Note: the PDK is modified. The flow below ran on IHP SG13G2 with a modified .lib file, in which the cells' delays, pin capacitances and power were randomly rescaled. The results are therefore not those of the original IHP SG13G2. The other PDK files (.lef, .gds, wire RC) are unchanged.

**src/rtl/deinterleave_accumulator.sv**
```systemverilog
// Scatter/accumulate stage for backprop: each lane adds its contribution into the
// addressed neuron of its own bank, then the banks drain in natural neuron order.
module deinterleave_accumulator #(
  parameter int fo    = 2,
  parameter int p     = 32,
  parameter int z     = 8,
  parameter int width = 16
) (
  input  logic                                  clk,
  input  logic                                  reset,
  input  logic                                  in_valid,
  output logic                                  in_ready,
  input  logic [width*z-1:0]                    in_data,
  input  logic [$clog2(p)*z-1:0]                in_index_package,
  output logic                                  out_valid,
  input  logic                                  out_ready,
  output logic [(width+$clog2(fo))*z-1:0]       out_data,
  output logic [((p > z) ? $clog2(p/z) : 1)-1:0] out_row,
  output logic                                  done,
  output logic                                  idx_err
);

  localparam int IW    = $clog2(p);
  localparam int ZL    = $clog2(z);
  localparam int AW    = width + $clog2(fo);
  localparam int ROWS  = p / z;
  localparam int RW    = (ROWS > 1) ? $clog2(ROWS) : 1;
  localparam int BEATS = fo * ROWS;
  localparam int BW    = (BEATS > 1) ? $clog2(BEATS) : 1;

  typedef enum logic {ACCUM, DRAIN} state_t;

  state_t          state_q, state_d;
  logic [BW-1:0]   bc_q, bc_d;
  logic [RW-1:0]   dr_q, dr_d;
  logic            err_q, err_d;
  logic            acc_we;
  logic            first_sweep;
  logic            lane_err;

  logic [AW-1:0]   acc_q  [z][ROWS];
  logic [AW-1:0]   wr_val [z];
  logic [RW-1:0]   row    [z];
  logic [IW-1:0]   idx    [z];
  logic [AW-1:0]   ext    [z];

  // Sweep 0 overwrites instead of adding, so no clear phase is needed between junctions.
  assign first_sweep = (32'(bc_q) < ROWS);

  always_comb begin
    lane_err = 1'b0;
    for (int unsigned j = 0; j < z; j++) begin
      idx[j]    = in_index_package[j*IW +: IW];
      row[j]    = RW'(idx[j] >> ZL);
      lane_err  = lane_err | ((32'(idx[j]) & (z - 1)) != j);
      ext[j]    = AW'($signed(in_data[j*width +: width]));
      wr_val[j] = first_sweep ? ext[j] : acc_q[j][row[j]] + ext[j];
    end
  end

  always_comb begin
    state_d   = state_q;
    bc_d      = bc_q;
    dr_d      = dr_q;
    err_d     = err_q;
    acc_we    = 1'b0;
    in_ready  = 1'b0;
    out_valid = 1'b0;
    done      = 1'b0;
    unique case (state_q)
      ACCUM: begin
        in_ready = 1'b1;
        if (in_valid) begin
          acc_we = 1'b1;
          err_d  = err_q | lane_err;
          if (bc_q == BW'(BEATS - 1)) begin
            bc_d    = '0;
            state_d = DRAIN;
          end else begin
            bc_d = bc_q + 1'b1;
          end
        end
      end
      DRAIN: begin
        out_valid = 1'b1;
        if (out_ready) begin
          if (dr_q == RW'(ROWS - 1)) begin
            done    = 1'b1;
            dr_d    = '0;
            state_d = ACCUM;
          end else begin
            dr_d = dr_q + 1'b1;
          end
        end
      end
      default: state_d = ACCUM;
    endcase
  end

  always_ff @(posedge clk or posedge reset) begin
    if (reset) begin
      state_q <= ACCUM;
      bc_q    <= '0;
      dr_q    <= '0;
      err_q   <= 1'b0;
    end else begin
      state_q <= state_d;
      bc_q    <= bc_d;
      dr_q    <= dr_d;
      err_q   <= err_d;
    end
  end

  // Accumulator storage is deliberately unreset; stale contents die on the next sweep 0.
  always_ff @(posedge clk) begin
    if (acc_we) begin
      for (int unsigned j = 0; j < z; j++) begin
        acc_q[j][row[j]] <= wr_val[j];
      end
    end
  end

  always_comb begin
    for (int unsigned j = 0; j < z; j++) begin
      out_data[j*AW +: AW] = acc_q[j][dr_q];
    end
  end

  assign out_row = dr_q;
  assign idx_err = err_q;

endmodule

```
**config.mk**
```make
export PLATFORM = ihp-sg13g2
export DESIGN_NAME = deinterleave_accumulator
export DESIGN_NICKNAME = d
export VERILOG_FILES = /design/src/rtl/deinterleave_accumulator.sv
export SDC_FILE = /design/constraint.sdc
export NUM_CORES = 1
export LEC_CHECK = 0
export BUFFER_PORTS_ARGS = -buffer_cell sg13g2_buf_2
export CORE_MARGIN = 17
export CORE_UTILIZATION = 52
export CTS_CLUSTER_SIZE = 8
export DETAILED_ROUTE_END_ITERATION = 7
export LIB_FILES = /design/modified/sg13g2_stdcell_typ_1p20V_25C.lib
export PLACE_DENSITY = 0.8
export SLEW_MARGIN = 20
export SYNTH_ARGS = -nofsm -noshare
export SYNTH_HDL_FRONTEND = slang
export SYNTH_SLANG_ARGS = --single-unit
export TNS_END_PERCENT = 30
```
**constraint.sdc**
```tcl
create_clock -name clk -period 5.2 [get_ports clk]
set_input_delay 0.52 -clock clk [delete_from_list [all_inputs] [get_ports clk]]
set_output_delay 0.52 -clock clk [all_outputs]
set_load 0.01 [all_outputs]
```
**ihp-sg13g2_excerpts/config.mk**
```make
# Some lines of ihp-sg13g2/config.mk
# The design's config.mk overrides what is set with ?=.
export DONT_USE_CELLS += \
sg13g2_lgcp_1 \
sg13g2_sighold \
sg13g2_slgcp_1 \
sg13g2_dfrbp_2
export IO_PLACER_V ?= Metal2
export IO_PLACER_H ?= Metal3
export CORE_MARGIN ?= 17.5
export PLACE_DENSITY ?= 0.65
export MIN_ROUTING_LAYER    ?= Metal2
export MAX_ROUTING_LAYER    ?= Metal5
```
**ihp-sg13g2_excerpts/tech.lef**
```lef
# Some lines of ihp-sg13g2/lef/sg13g2_tech.lef
LAYER Metal2
  TYPE ROUTING ;
  DIRECTION VERTICAL ;
  PITCH 0.48 ;
  WIDTH 0.20 ;
END Metal2
LAYER Metal3
  TYPE ROUTING ;
  DIRECTION HORIZONTAL ;
  PITCH 0.42 ;
  WIDTH 0.20 ;
END Metal3
LAYER Metal4
  TYPE ROUTING ;
  DIRECTION VERTICAL ;
  PITCH 0.48 ;
  WIDTH 0.20 ;
END Metal4
LAYER Metal5
  TYPE ROUTING ;
  DIRECTION HORIZONTAL ;
  PITCH 0.42 ;
  WIDTH 0.20 ;
END Metal5
# Some lines of ihp-sg13g2/lef/sg13g2_stdcell.lef
SITE CoreSite
  CLASS CORE ;
  SIZE 0.48 BY 3.78 ;
END CoreSite
```
**ihp-sg13g2_excerpts/setRC.tcl**
```tcl
# Some lines of ihp-sg13g2/setRC.tcl
# Resistance in kohm and capacitance in pF, per um of wire. Final timing uses extracted values instead.
set_layer_rc -layer Metal2 -resistance 2.53519E-03 -capacitance 1.69121E-04
set_layer_rc -layer Metal3 -resistance 1.54329E-03 -capacitance 1.82832E-04
set_layer_rc -layer Metal4 -resistance 6.31424E-04 -capacitance 1.66454E-04
set_layer_rc -layer Metal5 -resistance 6.84051E-04 -capacitance 8.57431E-05
set_wire_rc -signal -resistance 2.07259E-03 -capacitance 1.73072E-04
set_wire_rc -clock -resistance 2.48603E-03 -capacitance 1.44812E-04
```
**ihp-sg13g2_excerpts/modified/cells.lib**
```liberty
/* modified .lib: these are not the original PDK's values */
/* Excerpt of the modified library that the flow read. Cells: for some kinds of gate, the type with
   the most instances after synthesis of run 1. It also covers part of the worst setup path after
   synthesis of run 1. Delay tables are given for some arcs of that path, cut to the rows and
   columns near its slews and loads. Where several tables fit an arc's edges, the slowest sets its
   delay; tables that set no delay on this path are left out. The other tables are samples, cut to
   their first index points. Everything else is left out. */
/* /design/modified/sg13g2_stdcell_typ_1p20V_25C.lib (modified) */
library (sg13g2_stdcell_typ_1p20V_25C) {
  delay_model : table_lookup;
  capacitive_load_unit (1,pf);
  leakage_power_unit : "1pW";
  time_unit : "1ns";
  voltage_unit : "1V";
  input_threshold_pct_fall : 50;
  input_threshold_pct_rise : 50;
  nom_voltage : 1.2;
  output_threshold_pct_fall : 50;
  output_threshold_pct_rise : 50;
  slew_lower_threshold_pct_fall : 20;
  slew_lower_threshold_pct_rise : 20;
  slew_upper_threshold_pct_fall : 80;
  slew_upper_threshold_pct_rise : 80;
  power_lut_template (POWER_7x7ds1) {
    variable_1 : input_transition_time;
    variable_2 : total_output_net_capacitance;
  }
  lu_table_template (TIMING_DELAY_7x7ds1) {
    variable_1 : input_net_transition;
    variable_2 : total_output_net_capacitance;
  }
  power_lut_template (passive_POWER_7x1ds1) {
    variable_1 : input_transition_time;
  }
  cell (sg13g2_a21oi_1) {
    area : 9.072;
    cell_leakage_power : 46.9356;
    pin (Y) {
      direction : "output";
      function : "!((A1*A2)+B1)";
      max_capacitance : 0.3;
      internal_power () {
        related_pin : "B1";
        rise_power (POWER_7x7ds1) {
          index_1 ("0.0186, 0.0966");
          index_2 ("0.001, 0.0234, 0.039");
          values ( \
            "0.0019843, 0.00238021, 0.00234369", \
            "0.00193171, 0.00216001, 0.00220251" \
          );
        }
      }
    }
    pin (A1) {
      direction : "input";
      capacitance : 0.00394824;
    }
    pin (A2) {
      direction : "input";
      capacitance : 0.00399483;
    }
    pin (B1) {
      direction : "input";
      capacitance : 0.00377056;
    }
  }
  cell (sg13g2_a221oi_1) {
    area : 14.5152;
    pin (Y) {
      direction : "output";
      function : "!((A1*A2)+(B1*B2)+C1)";
      max_capacitance : 0.3;
      timing () {
        related_pin : "A2";
        timing_sense : negative_unate;
        timing_type : combinational;
        when : "(A1 * !B1 * !B2 * !C1)";
        cell_fall (TIMING_DELAY_7x7ds1) {
          index_1 ("0.0186, 0.0966, 0.174");
          index_2 ("0.001, 0.0234, 0.039");
          values ( \
            "0.0877721, 0.246951, 0.351142", \
            "0.140546, 0.306331, 0.41092", \
            "0.178198, 0.359459, 0.467113" \
          );
        }
      }
    }
    pin (A1) {
      direction : "input";
      capacitance : 0.00388618;
    }
    pin (A2) {
      direction : "input";
      capacitance : 0.00393324;
    }
    pin (B1) {
      direction : "input";
      capacitance : 0.00383113;
    }
    pin (B2) {
      direction : "input";
      capacitance : 0.00395697;
    }
    pin (C1) {
      direction : "input";
      capacitance : 0.00374123;
    }
  }
  cell (sg13g2_and2_1) {
    area : 9.072;
    cell_leakage_power : 66.0528;
    pin (X) {
      direction : "output";
      function : "(A*B)";
      max_capacitance : 0.3;
    }
    pin (A) {
      direction : "input";
      capacitance : 0.00310192;
    }
    pin (B) {
      direction : "input";
      capacitance : 0.00309407;
    }
  }
  cell (sg13g2_and3_1) {
    area : 12.7008;
    pin (X) {
      direction : "output";
      function : "(A*B*C)";
      max_capacitance : 0.3;
      timing () {
        related_pin : "C";
        timing_sense : positive_unate;
        timing_type : combinational;
        cell_fall (TIMING_DELAY_7x7ds1) {
          index_1 ("0.0186, 0.0966, 0.174");
          index_2 ("0.001, 0.0234");
          values ( \
            "0.131337, 0.242835", \
            "0.204436, 0.3173", \
            "0.253977, 0.369451" \
          );
        }
      }
    }
    pin (A) {
      direction : "input";
      capacitance : 0.00309358;
    }
    pin (B) {
      direction : "input";
      capacitance : 0.00306758;
    }
    pin (C) {
      direction : "input";
      capacitance : 0.00307743;
    }
  }
  cell (sg13g2_buf_1) {
    area : 7.2576;
    cell_leakage_power : 62.8807;
    pin (X) {
      direction : "output";
      function : "A";
      max_capacitance : 0.3;
    }
    pin (A) {
      direction : "input";
      capacitance : 0.00239919;
    }
  }
  cell (sg13g2_buf_8) {
    area : 23.5872;
    pin (X) {
      direction : "output";
      function : "A";
      max_capacitance : 2.4;
      timing () {
        related_pin : "A";
        timing_sense : positive_unate;
        timing_type : combinational;
        cell_rise (TIMING_DELAY_7x7ds1) {
          index_1 ("0.0186, 0.0966");
          index_2 ("0.001, 0.1872");
          values ( \
            "0.0703967, 0.162176", \
            "0.118035, 0.211296" \
          );
        }
      }
    }
    pin (A) {
      direction : "input";
      capacitance : 0.00907973;
    }
  }
  cell (sg13g2_dfrbpq_1) {
    area : 48.9888;
    cell_leakage_power : 321.625;
    pin (Q) {
      direction : "output";
      function : "IQ";
      max_capacitance : 0.3;
      timing () {
        related_pin : "CLK";
        timing_sense : non_unate;
        timing_type : rising_edge;
        cell_rise (TIMING_DELAY_7x7ds1) {
          index_1 ("0.0186, 0.0966, 0.174");
          index_2 ("0.001, 0.0234, 0.039");
          values ( \
            "0.221963, 0.31461, 0.376118", \
            "0.275314, 0.368777, 0.43045", \
            "0.311764, 0.405055, 0.466713" \
          );
        }
      }
    }
    pin (CLK) {
      direction : "input";
      capacitance : 0.00293586;
      internal_power () {
        rise_power (passive_POWER_7x1ds1) {
          index_1 ("0.0186, 0.0966, 0.174");
          values ( \
            "0.0109363, 0.0105539, 0.01058" \
          );
        }
      }
    }
    pin (D) {
      direction : "input";
      capacitance : 0.0015048;
    }
    pin (RESET_B) {
      direction : "input";
      capacitance : 0.00539186;
    }
    ff (IQ,IQN) {
      clear : "RESET_B'";
      clocked_on : "CLK";
      next_state : "D";
    }
  }
  cell (sg13g2_inv_1) {
    area : 5.4432;
    cell_leakage_power : 36.5419;
    pin (Y) {
      direction : "output";
      function : "!(A)";
      max_capacitance : 0.3;
      timing () {
        related_pin : "A";
        timing_sense : negative_unate;
        timing_type : combinational;
        cell_rise (TIMING_DELAY_7x7ds1) {
          index_1 ("0.0186, 0.0966, 0.174");
          index_2 ("0.001, 0.0234, 0.039");
          values ( \
            "0.0308471, 0.127345, 0.192206", \
            "0.0597501, 0.191068, 0.258513", \
            "0.074189, 0.241545, 0.316856" \
          );
        }
      }
    }
    pin (A) {
      direction : "input";
      capacitance : 0.00395708;
    }
  }
  cell (sg13g2_mux4_1) {
    area : 38.1024;
    cell_leakage_power : 269.685;
    pin (X) {
      direction : "output";
      function : "(A0*(!S0*!S1))+(A1*(S0*!S1))+(A2*(!S0*S1))+(A3*(S0*S1))";
      max_capacitance : 0.3;
      timing () {
        related_pin : "S0";
        timing_sense : negative_unate;
        timing_type : combinational;
        when : "(A2 * !A3 * S1)";
        cell_fall (TIMING_DELAY_7x7ds1) {
          index_1 ("0.0186, 0.0966");
          index_2 ("0.001, 0.0234");
          values ( \
            "0.33122, 0.468824", \
            "0.398528, 0.535893" \
          );
        }
      }
      internal_power () {
        related_pin : "S1";
        rise_power (POWER_7x7ds1) {
          index_1 ("0.0186, 0.0966");
          index_2 ("0.001, 0.0234, 0.039");
          values ( \
            "0.00676719, 0.00703946, 0.00708105", \
            "0.00703418, 0.00736397, 0.00738562" \
          );
        }
      }
    }
    pin (A0) {
      direction : "input";
      capacitance : 0.00286587;
    }
    pin (A1) {
      direction : "input";
      capacitance : 0.00284253;
    }
    pin (A2) {
      direction : "input";
      capacitance : 0.00286448;
    }
    pin (A3) {
      direction : "input";
      capacitance : 0.00292809;
    }
    pin (S0) {
      direction : "input";
      capacitance : 0.00849624;
    }
    pin (S1) {
      direction : "input";
      capacitance : 0.00516859;
    }
  }
  cell (sg13g2_nand2_1) {
    area : 7.2576;
    cell_leakage_power : 47.1224;
    pin (Y) {
      direction : "output";
      function : "!(A*B)";
      max_capacitance : 0.3;
      timing () {
        related_pin : "A";
        timing_sense : negative_unate;
        timing_type : combinational;
        cell_rise (TIMING_DELAY_7x7ds1) {
          index_1 ("0.0186, 0.0966");
          index_2 ("0.001, 0.0234");
          values ( \
            "0.0233995, 0.0894661", \
            "0.0450168, 0.133398" \
          );
        }
      }
    }
    pin (A) {
      direction : "input";
      capacitance : 0.00409802;
    }
    pin (B) {
      direction : "input";
      capacitance : 0.00422893;
    }
  }
  cell (sg13g2_nor2_1) {
    area : 7.2576;
    cell_leakage_power : 48.9249;
    pin (Y) {
      direction : "output";
      function : "!(A+B)";
      max_capacitance : 0.3;
    }
    pin (A) {
      direction : "input";
      capacitance : 0.00304068;
    }
    pin (B) {
      direction : "input";
      capacitance : 0.00291906;
    }
  }
  cell (sg13g2_nor4_2) {
    area : 21.7728;
    pin (Y) {
      direction : "output";
      function : "!(A+B+C+D)";
      max_capacitance : 0.6;
      timing () {
        related_pin : "A";
        timing_sense : negative_unate;
        timing_type : combinational;
        cell_rise (TIMING_DELAY_7x7ds1) {
          index_1 ("0.0186, 0.0966, 0.174");
          index_2 ("0.001, 0.0468");
          values ( \
            "0.186823, 0.648672", \
            "0.229589, 0.692362", \
            "0.257568, 0.725179" \
          );
        }
      }
    }
    pin (A) {
      direction : "input";
      capacitance : 0.00575888;
    }
    pin (B) {
      direction : "input";
      capacitance : 0.00571716;
    }
    pin (C) {
      direction : "input";
      capacitance : 0.00567206;
    }
    pin (D) {
      direction : "input";
      capacitance : 0.00553397;
    }
  }
  cell (sg13g2_o21ai_1) {
    area : 9.072;
    cell_leakage_power : 46.8568;
    pin (Y) {
      direction : "output";
      function : "!((A1+A2)*B1)";
      max_capacitance : 0.3;
      timing () {
        related_pin : "A1";
        timing_sense : negative_unate;
        timing_type : combinational;
        cell_fall (TIMING_DELAY_7x7ds1) {
          index_1 ("0.0186, 0.0966");
          index_2 ("0.001, 0.0234, 0.039");
          values ( \
            "0.0537575, 0.164005, 0.239071", \
            "0.0849262, 0.204804, 0.280413" \
          );
        }
      }
    }
    pin (A1) {
      direction : "input";
      capacitance : 0.00414701;
    }
    pin (A2) {
      direction : "input";
      capacitance : 0.00410894;
    }
    pin (B1) {
      direction : "input";
      capacitance : 0.00394784;
    }
  }
  cell (sg13g2_or2_1) {
    area : 9.072;
    cell_leakage_power : 93.0649;
    pin (X) {
      direction : "output";
      function : "(A+B)";
      max_capacitance : 0.3;
    }
    pin (A) {
      direction : "input";
      capacitance : 0.00306125;
    }
    pin (B) {
      direction : "input";
      capacitance : 0.00284843;
    }
  }
  cell (sg13g2_or4_2) {
    area : 16.3296;
    pin (X) {
      direction : "output";
      function : "(A+B+C+D)";
      max_capacitance : 0.6;
      timing () {
        related_pin : "A";
        timing_sense : positive_unate;
        timing_type : combinational;
        cell_rise (TIMING_DELAY_7x7ds1) {
          index_1 ("0.174, 0.3294");
          index_2 ("0.001, 0.0468");
          values ( \
            "0.237328, 0.355391", \
            "0.312217, 0.43716" \
          );
        }
      }
    }
    pin (A) {
      direction : "input";
      capacitance : 0.00318422;
    }
    pin (B) {
      direction : "input";
      capacitance : 0.00309396;
    }
    pin (C) {
      direction : "input";
      capacitance : 0.00305474;
    }
    pin (D) {
      direction : "input";
      capacitance : 0.00294879;
    }
  }
  cell (sg13g2_tiehi) {
    area : 7.2576;
    cell_leakage_power : 30.1944;
    pin (L_HI) {
      direction : "output";
      function : "1";
    }
  }
  cell (sg13g2_xnor2_1) {
    area : 14.5152;
    cell_leakage_power : 91.5405;
    pin (Y) {
      direction : "output";
      function : "!(A^B)";
      max_capacitance : 0.3;
      timing () {
        related_pin : "A";
        timing_sense : non_unate;
        timing_type : combinational;
        cell_rise (TIMING_DELAY_7x7ds1) {
          index_1 ("0.0186, 0.0966");
          index_2 ("0.001, 0.0234");
          values ( \
            "0.0848579, 0.290807", \
            "0.127823, 0.340989" \
          );
        }
      }
    }
    pin (A) {
      direction : "input";
      capacitance : 0.0075332;
    }
    pin (B) {
      direction : "input";
      capacitance : 0.00681834;
    }
  }
}
```
# results with the modified .lib
# ---- The excerpt's cells in the synthesized netlist of run 1
# lib_cell n total_area_um2
set synth_cell_usage {}
lappend synth_cell_usage {dfrbpq_1 551 26992.8}
lappend synth_cell_usage {nor2_1 526 3817.5}
lappend synth_cell_usage {a21oi_1 455 4127.8}
lappend synth_cell_usage {buf_1 375 2721.6}
lappend synth_cell_usage {nand2_1 324 2351.5}
lappend synth_cell_usage {mux4_1 269 10249.5}
lappend synth_cell_usage {o21ai_1 233 2113.8}
lappend synth_cell_usage {xnor2_1 120 1741.8}
lappend synth_cell_usage {inv_1 79 430.0}
lappend synth_cell_usage {and2_1 69 626.0}
lappend synth_cell_usage {or2_1 37 335.7}
lappend synth_cell_usage {a221oi_1 30 435.5}
lappend synth_cell_usage {and3_1 28 355.6}
lappend synth_cell_usage {buf_8 8 188.7}
lappend synth_cell_usage {nor4_2 3 65.3}
lappend synth_cell_usage {or4_2 1 16.3}
lappend synth_cell_usage {tiehi 1 7.3}
lappend synth_cell_usage {{other types (22)} 651 7510.6}
lappend synth_cell_usage {total 3760 64087.2}

# ---- Worst setup path after synthesis of run 1, arc by arc
# Ideal clock, no wire load.
dict set report synth_launch {
  path_kind {input to register}
  port_arrival_ns 0.5200
}
# lib_cell pins edges input_transition_ns load_cap_pF cell_delay_ns t_out_ns
set synth_path_arcs {}
lappend synth_path_arcs {buf_4 A->X rise->rise 0.0000 0.0285 0.1050 0.6250}
lappend synth_path_arcs {buf_16 A->X rise->rise 0.0562 0.0936 0.1167 0.7416}
lappend synth_path_arcs {mux4_1 S0->X rise->fall 0.0484 0.0038 0.3739 1.1155}
lappend synth_path_arcs {buf_4 A->X fall->fall 0.0694 0.0210 0.1270 1.2425}
lappend synth_path_arcs {nor3_1 C->Y fall->rise 0.0409 0.0069 0.1931 1.4356}
lappend synth_path_arcs {nor3_1 B->Y rise->fall 0.2160 0.0030 0.1440 1.5796}
lappend synth_path_arcs {and3_1 C->X fall->fall 0.0964 0.0027 0.2129 1.7926}
lappend synth_path_arcs {buf_2 A->X fall->fall 0.0442 0.0120 0.1106 1.9032}
lappend synth_path_arcs {nor4_1 B->Y fall->rise 0.0408 0.0032 0.2424 2.1456}
lappend synth_path_arcs {or4_2 A->X rise->rise 0.2096 0.0105 0.2794 2.4250}
lappend synth_path_arcs {a21o_1 A1->X rise->rise 0.0668 0.0092 0.2050 2.6301}
lappend synth_path_arcs {buf_8 A->X rise->rise 0.0841 0.0269 0.1234 2.7534}
lappend synth_path_arcs {a221oi_1 A2->Y rise->fall 0.0375 0.0058 0.1352 2.8886}
lappend synth_path_arcs {nor4_2 A->Y fall->rise 0.1508 0.0206 0.4482 3.3368}
lappend synth_path_arcs {and4_1 C->X rise->rise 0.3954 0.0043 0.4621 3.7989}
lappend synth_path_arcs {o21ai_1 A1->Y rise->fall 0.0946 0.0030 0.0949 3.8938}
lappend synth_path_arcs {and3_1 B->X fall->fall 0.0571 0.0027 0.1678 4.0617}
lappend synth_path_arcs {buf_2 A->X fall->fall 0.0422 0.0117 0.1090 4.1707}
lappend synth_path_arcs {mux2_1 A1->X fall->fall 0.0403 0.0015 0.1828 4.3534}
dict set report synth_path_end {
  arrival_ns 4.3534
  required_ns 5.0155
  setup_slack_ns 0.6621
}

# results with the modified .lib
==> results of run 1 <==
sequential cells by signal, indices dropped and copies added (netlist names):
register	cells
acc_q	544
bc_q	3
out_row	2
idx_err	1
state_q	1
synthesized netlist by cell type, drive strengths merged, types with 30 or more instances:
cell    instances
a21oi         462
and2           69
inv            79
nor3           63
mux4          269
o21ai         233
mux2           35
nand2b         41
nand4          68
a221oi         30
buf           431
nand3         100
or2            37
a21o           61
nand2         324
nor2          532
nor2b          38
xor2           92
xnor2         120
dfrbpq        551
and3           30
cell type report:
| type | instances | share of cell area |
|---|---|---|
| repair buffers | 625 | 0.0692 |
| multi-input cells | 2698 | 0.448 |
| clock buffers | 98 | 0.0595 |
| tie cells | 544 | 0.0533 |
| inverters | 79 | 0.00580 |
| flip-flops and latches | 551 | 0.364 |
layer usage:
metal / part of all wire / vias up / wire (um)
Metal1: - / 15000 / -
Metal4: 0.035 / 2 / 4560
Metal5: 0.00022 / - / 29
Metal2: 0.53 / 13400 / 69000
Metal3: 0.44 / 769 / 57200
worst min path at each step:
stage	depth (start not counted)	start	to	slack (ns)
floorplan	2	acc_q[1][102]	acc_q[1][102]	0.38
global placement	2	acc_q[1][177]	acc_q[1][177]	0.39
detailed placement	2	acc_q[1][106]	acc_q[1][106]	0.40
CTS	3	out_ready	out_row[0]	0.27
global route	3	out_ready	out_row[0]	0.20
finish	3	out_ready	out_row[0]	0.37
critical path, cell delays in order:
cell      delay [ns]
buf_2           0.20
buf_1           0.46
mux4_1          0.70
a21oi_1         0.22
o21ai_1         0.19
nor4_1          0.32
or4_2           0.32
a21o_1          0.33
a221oi_1        0.25
nor4_2          0.55
and4_1          0.51
o21ai_1         0.11
and3_1          0.27
mux2_1          0.28
through the flow:
step / hold WS [ns] / power (mW) / TNS [ns]
final: 0.366 / 21.5 / 0
after global routing: 0.197 / 22.7 / 0
after CTS: 0.272 / 21.5 / 0
after detailed placement: 0.404 / 18.1 / -0.834
after global placement: 0.394 / 17.8 / 0
after floorplan: 0.383 / 15.6 / 0
cell families after synthesis:
| group | count (synthesis) | share of synthesized area |
|---|---|---|
| AOI/OAI and AO/OA | 814 | 0.123 |
| xor gates and xnor gates | 212 | 0.0480 |
| buffers and inverters | 510 | 0.0606 |
| DFF | 551 | 0.421 |
| muxes | 304 | 0.170 |
| other | 1 | 0.000113 |
| and+or+nand+nor | 1368 | 0.178 |
report_power, final:
part | switching, mW | total (mW) | internal [mW]
registers | 1.06 | 9.43 | 8.37
clock network | 1.40 | 3.37 | 1.97
logic | 5.26 | 8.68 | 3.42
total | 7.72 | 21.5 | 13.8
==> impl_metrics.toml, run 1 <==
[grt]
busiest_layer = "Metal2"
gr-usage-metal4 = 0.00239
grt_use_metal3 = 0.179
overflow = 0
antenna_found_initial = 0
grt_pass1_vias = 29100
grtUsagemetal2 = 0.274
grt_start_max_net_pins = 17
grt_pass1_wl_um = 201000
grtUsageTotal = 0.112

[floorplan]
die-width_um = 385
dieArea_um2 = 148000
io_pins = 314
taps = 0
rows = 92
initial_utilization = 0.526
fp.coreArea_um2 = 122000
fp.dieH_um = 385

[critical_path]
crit_path_max_fanout = 8
worstReg2RegStart = "acc_q[0][141]"
path_class = "primary input to flop"
cp-endpoint = "acc_q[0][203]"
arrival_ns = 5.24
reg2reg_slack_ns = 0.48
crit_path_start = "in_index_package[13]"
reg2reg_depth = 13
critPathLaunchType = "primary input"
critPathCaptureType = "flop"
r2r-end = "acc_q[0][203]"
required_ns = 5.48

[clock_network]
cts-root-buf = "buf_16"
postCtsResizedCells = 0
ctsLongestPathBuffers = 3
cts_tree = "done"
clock_latency_ns = 0.47
htreeDepth = 4
postCtsSetupBuffers = 0
cts-hold-fix-buffers = 0
clk_pin_slew_ns = 0.03
cts_sinks = 551
cts_buffers = 86

[timing]
setup_viol_count_final = 0
period_minus_slack_ns = 4.96
drv_fanout = 1
finalMaxSlewViolations = 0
fin_worst_skew_ns = 0.0320
rsz0062_at_grt = "no"
hold_violations = 0
setup_slack_ns = 0.238
period_share = 0.954
clock.fmax_mhz = 202
slew_headroom = 0.540
worst_pin_slew_ns = 1.15

[finish]
design_area_um2 = 74100
seqCellArea_um2 = 27000
drive_above_1_share = 0.0971
stdcell_count = 4595
nFillCells = 6132
postLayoutCoreUtil = 0.608
final_nets = 4757
diodes = 0
syn_to_final_growth_pct = 15.6
layout_commonest_cell = "dfrbpq_1"
multi_input_area_um2 = 33200
final_cell_mix = "dfrbpq_1, tiehi, nor2_1"

[placed_design]
dp_cells = 4497
gp_congestion = 0.538
dp_hpwl_um = 102000
dp_slack_ns = -0.149
post_dp_cell_area_um2 = 69700
port_buffers = 313

[detailed_routing]
drt_iter0_markers = 1633
drc = 0
routed_wl_um = 131000
first_pass_iters = 5
viasPerCell = 6.34
antenna_left = 0
wl_per_cell_um = 28.5
vias = 29100

[synth]
yosysWarnings = 1
synth-main-ff-cell = "dfrbpq_1"
synth_top_area_frac = 0.421
synth.avg_cell_area_um2 = 17.0
netlist_instances = 3760
ys_seq_area_frac = 0.421
yosysTopAreaCell = "dfrbpq_1"
synth_area_um2 = 64100
synth_area_leaders = "dfrbpq_1, mux4_1, a21oi_1"
synth_cell_type_count = 39
synth_seq_cells = 551

[power_and_ir_drop]
power_leakage_nw = 1840
power_density_nw_per_um2 = 290
vdd_drop_max_mv = 7.25

[job]
drv_cap = 0

[status]
violations = "max-fanout violations"
status = "finished, violations left"

[min_path]
min_path_type = "primary input to flop"
(Power assumes the default switching activity.)
==> run 2: changes to the inputs <==
clock period = 4.8 ns   (was 5.2 ns; I/O delays follow)
# results with the modified .lib
==> impl_metrics.toml, run 2 (synthesis gave the netlist of run 1 again) <==
[power_and_ir_drop]
seqPwrFrac = 0.438
power_mw = 23.3
power_leakage_nw = 1840
power.share.clock = 0.156
vdd_drop_max_mv = 6.76
p_int_mw = 15.0
swShare = 0.359
switchingPower_mw = 8.37
combPwrFrac = 0.405
power_density_nw_per_um2 = 313

[timing]
whs_ns = 0.349
hold_violations = 0
setup_slack_ns = 0.171
final.setup.tns_ns = 0
period_minus_slack_ns = 4.63
period_share = 0.964
drv_fanout = 1
rsz0062_at_grt = "yes"
clock.fmax_mhz = 216
worst_pin_slew_ns = 1.10
slew_headroom = 0.560
setup_viol_count_final = 0
finalMaxSlewViolations = 0
fin_worst_skew_ns = 0.0332

[critical_path]
crit_path_max_fanout = 8
critPathLaunchType = "primary input"
required_ns = 5.04
worstReg2RegStart = "acc_q[0][85]"
reg2reg_depth = 15
crit_path_start = "in_index_package[28]"
arrival_ns = 4.87
path_class = "primary input to flop"
critPathCaptureType = "flop"

[min_path]
hold_path_startpoint = "out_ready"
min_path_type = "primary input to flop"
min_path_cells = 3

[placed_design]
dp_hpwl_um = 102000
dp_cells = 4532
dp_slack_ns = -0.265
post_dp_cell_area_um2 = 70000
gp_congestion = 0.528
port_buffers = 313

[job]
drv_cap = 0

[clock_network]
cts-hold-fix-buffers = 0
ctsLongestPathBuffers = 3
cts_buffers = 86
clk_pin_slew_ns = 0.03
clock_latency_ns = 0.47
htreeDepth = 4
cts_sinks = 551
cts-root-buf = "buf_16"
cts_tree = "done"

[detailed_routing]
wl_per_cell_um = 28.2
antenna_left = 0
viasPerCell = 6.30
drt_iter0_markers = 1728
routed_wl_um = 131000
vias = 29200
drc = 0
first_pass_iters = 5

[floorplan]
fp.coreArea_um2 = 122000
initial_utilization = 0.526
taps = 0
dieArea_um2 = 148000
die-width_um = 385
fp.dieH_um = 385
io_pins = 314
rows = 92

[finish]
final_nets = 4800
syn_to_final_growth_pct = 16.2
nFillCells = 6073
design_area_um2 = 74500
postLayoutCoreUtil = 0.611
layout_commonest_cell = "dfrbpq_1"
stdcell_count = 4638
diodes = 0
final_cell_mix = "dfrbpq_1, tiehi, nor2_1"
drive_above_1_share = 0.0990
largest_reg_flops = 544

[grt]
overflow = 0
grt_start_max_net_pins = 17
grtUsageTotal = 0.112
grt_pass1_wl_um = 201000
antenna_found_initial = 0
grt_pass1_vias = 29000

[status]
violations = "max-fanout violations"
status = "finished, violations left"
## run 2: timing repair
| action | CTS | global route |
|---|---|---|
| setup buffers | 0 | 8 |
| endpoints found under the setup margin | 0 | 21 |
| resized for setup | 0 | 3 |
## run 2: worst max-delay path, stage by stage
cell and delay (ns):
buf_2 0.24, mux4_1 0.62, nor3_1 0.23, nor4_1 0.19, or2_1 0.24, and3_1 0.22, a221oi_1 0.38, a22oi_1 0.34
nor4_2 0.47, a21oi_2 0.19, nor3_2 0.30, buf_1 0.25, mux2_1 0.34, and3_2 0.23, a22oi_1 0.15
## run 2: layout make-up
cell class                 count  area, um^2  area share
timing repair buffer         668        5500      0.0738
inverter                      79         430     0.00577
clock buffer                  98        4410      0.0592
multi-input combinational   2698       33200       0.446
sequential                   551       27000       0.362
tie                          544        3950      0.0530
## run 2: power groups by stage
stage	combinational, mW	sequential, mW	clock, mW
6_report	9.46	10.2	3.65
5_1_grt	10.4	10.4	3.86
4_1_cts	9.45	10.2	3.70
3_5_place_dp	9.36	10.3	0
3_3_place_gp	9.15	10.2	0
2_1_floorplan	7.05	9.84	0
## run 2: metal layers
metal / wire, um / global-route usage / share of wire
Metal2: 69200 / 0.276 / 0.53
Metal4: 3990 / 0.000592 / 0.031
Metal3: 57300 / 0.179 / 0.44
Metal5: 72 / 0 / 0.00055
## run 2: path summary, 6_finish.rpt
kind / endpoint / slack [ns]
worst max-delay path: acc_q[1][135] / 0.17
worst min-delay path: out_row[0] / 0.35
worst max register to register: acc_q[0][134] / 0.28
worst min register to register: acc_q[1][241] / 0.42
max in group asynchronous: bc_q[0] / 4.13
min in group asynchronous: bc_q[2] / 0.64
==> run 3: changes to the inputs <==
RECOVER_POWER = 25   (was not set)
# results with the modified .lib
==> impl_metrics.toml, run 3 (synthesis gave the netlist of run 1 again) <==
[grt]
grt_pass1_vias = 29000
overflow = 0
grtUsageTotal = 0.112
antenna_found_initial = 0
grt_pass1_wl_um = 201000
grt_start_max_net_pins = 17

[detailed_routing]
wl_per_cell_um = 28.2
wl_metal4_um = 4460
routed.top_layer = "Metal5"
drc = 0
antenna_left = 0
wl_metal2_um = 68800
vias = 29300
viasPerCell = 6.32
first_pass_iters = 5
metal3WireLength_um = 57300
drt_iter0_markers = 1764
routed_wl_um = 131000

[clock_network]
htreeDepth = 4
cts_buffers = 86
clock_latency_ns = 0.47
ctsLongestPathBuffers = 3
clk_pin_slew_ns = 0.03
cts_tree = "done"
cts-root-buf = "buf_16"
cts_sinks = 551
cts-hold-fix-buffers = 0

[critical_path]
crit_chain = "buf_2 > mux4_1 > nor3_1 > nor4_1 > or2_1 > and3_1 > a221oi_1 > a22oi_1 > nor4_2 > a21oi_2 > nor3_2 > buf_1 > mux2_1 > and3_2 > a22oi_1"
path_delay_family = "simple AND/OR/NAND/NOR gates"
cp_slowest_stage_delay_ns = 0.62
path_class = "primary input to flop"
crit_path_max_fanout = 8
arrival_ns = 4.89
cpMostUsedCell = "a22oi_1"
critPathCaptureType = "flop"
required_ns = 5.03
crit_slowest_cell = "mux4_1"
path_buf_inv = 2
critPathLaunchType = "primary input"
crit_cells = 15
reg2reg_depth = 14

[power_and_ir_drop]
power_leakage_nw = 1840
vdd_drop_max_mv = 6.76
power_density_nw_per_um2 = 313
power_mw = 23.3

[timing]
slew_headroom = 0.568
fin_worst_skew_ns = 0.0319
period_minus_slack_ns = 4.65
final.setup.tns_ns = 0
drv_fanout = 1
period_share = 0.970
finalMaxSlewViolations = 0
hold_violations = 0
clock.fmax_mhz = 215
rsz0062_at_grt = "yes"
setup_viol_count_final = 0
worst_pin_slew_ns = 1.08

[min_path]
min_path_cells = 3
min_path_type = "primary input to flop"

[finish]
stdcell_count = 4638
final_nets = 4800
nFillCells = 6097
multi_input_area_um2 = 33200
postLayoutCoreUtil = 0.611
layout_commonest_cell = "dfrbpq_1"
diodes = 0
design_area_um2 = 74400
syn_to_final_growth_pct = 16.1
final_cell_mix = "dfrbpq_1, tiehi, nor2_1"
drive_above_1_share = 0.0906
seqCellArea_um2 = 27000
largest_reg_flops = 544

[placed_design]
post_dp_cell_area_um2 = 70000
dp_cells = 4532
gp_congestion = 0.528
dp_hpwl_um = 102000
port_buffers = 313

[floorplan]
fp.coreArea_um2 = 122000
rows = 92
fp.dieH_um = 385
die-width_um = 385
dieArea_um2 = 148000
taps = 0
io_pins = 314
initial_utilization = 0.526

[job]
drv_cap = 0

[status]
violations = "max-fanout violations"
status = "finished, violations left"
## run 3: cell count changes in the layout (fill, tap and decap cells not counted)
cell     delta
buf_2      -34
a21oi_2     -1
buf_1      +36
nor2_2      -2
buf_4       -1
a21oi_1     +1
nor2_1      +2
buf_8       -1
## run 3: routing by layer
metal	up-vias	track usage
Metal5	-	0
Metal4	2	0.000592
Metal3	757	0.179
Metal2	13500	0.276
Metal1	15100	-
## run 3: what timing repair did
item                       4_1_cts  5_1_grt
resized for setup                0        3
setup buffers                    0        8
setup endpoints to repair        0       21
## run 3: where the power goes
| part | total (mW) | switching (mW) | internal (mW) |
|---|---|---|---|
| Sequential | 10.2 | 1.16 | 9.07 |
| Combinational | 9.41 | 5.69 | 3.72 |
| Clock | 3.65 | 1.51 | 2.14 |
## run 3: area by class of cell
cell class                 count  share of cell area
tie                          544              0.0531
inverter                      79             0.00578
multi-input combinational   2698               0.446
timing repair buffer         668              0.0727
sequential                   551               0.363
clock buffer                  98              0.0593
## run 3: path summary, 6_finish.rpt
kind | slack, ns | from | endpoint
max | 0.15 | in_index_package[28] | acc_q[1][135]
min | 0.36 | out_ready | out_row[0]
max reg2reg | 0.27 | acc_q[1][69] | acc_q[1][135]
min reg2reg | 0.42 | acc_q[1][241] | acc_q[1][241]
max in group asynchronous | 4.13 | reset | bc_q[0]
min in group asynchronous | 0.64 | reset | bc_q[2]
## run 3: tightest hold or removal path, stage by stage
cell	delay, ns
buf_2	0.10
nand2_1	0.08
xnor2_1	0.11
## run 3: metrics by stage
stage                     setup WS [ns]  hold WS, ns
after floorplan                   0.302        0.383
after global placement           -0.142        0.396
after detailed placement         -0.265        0.405
after CTS                         0.251        0.286
after global routing            -0.0612        0.222
final                             0.145        0.357
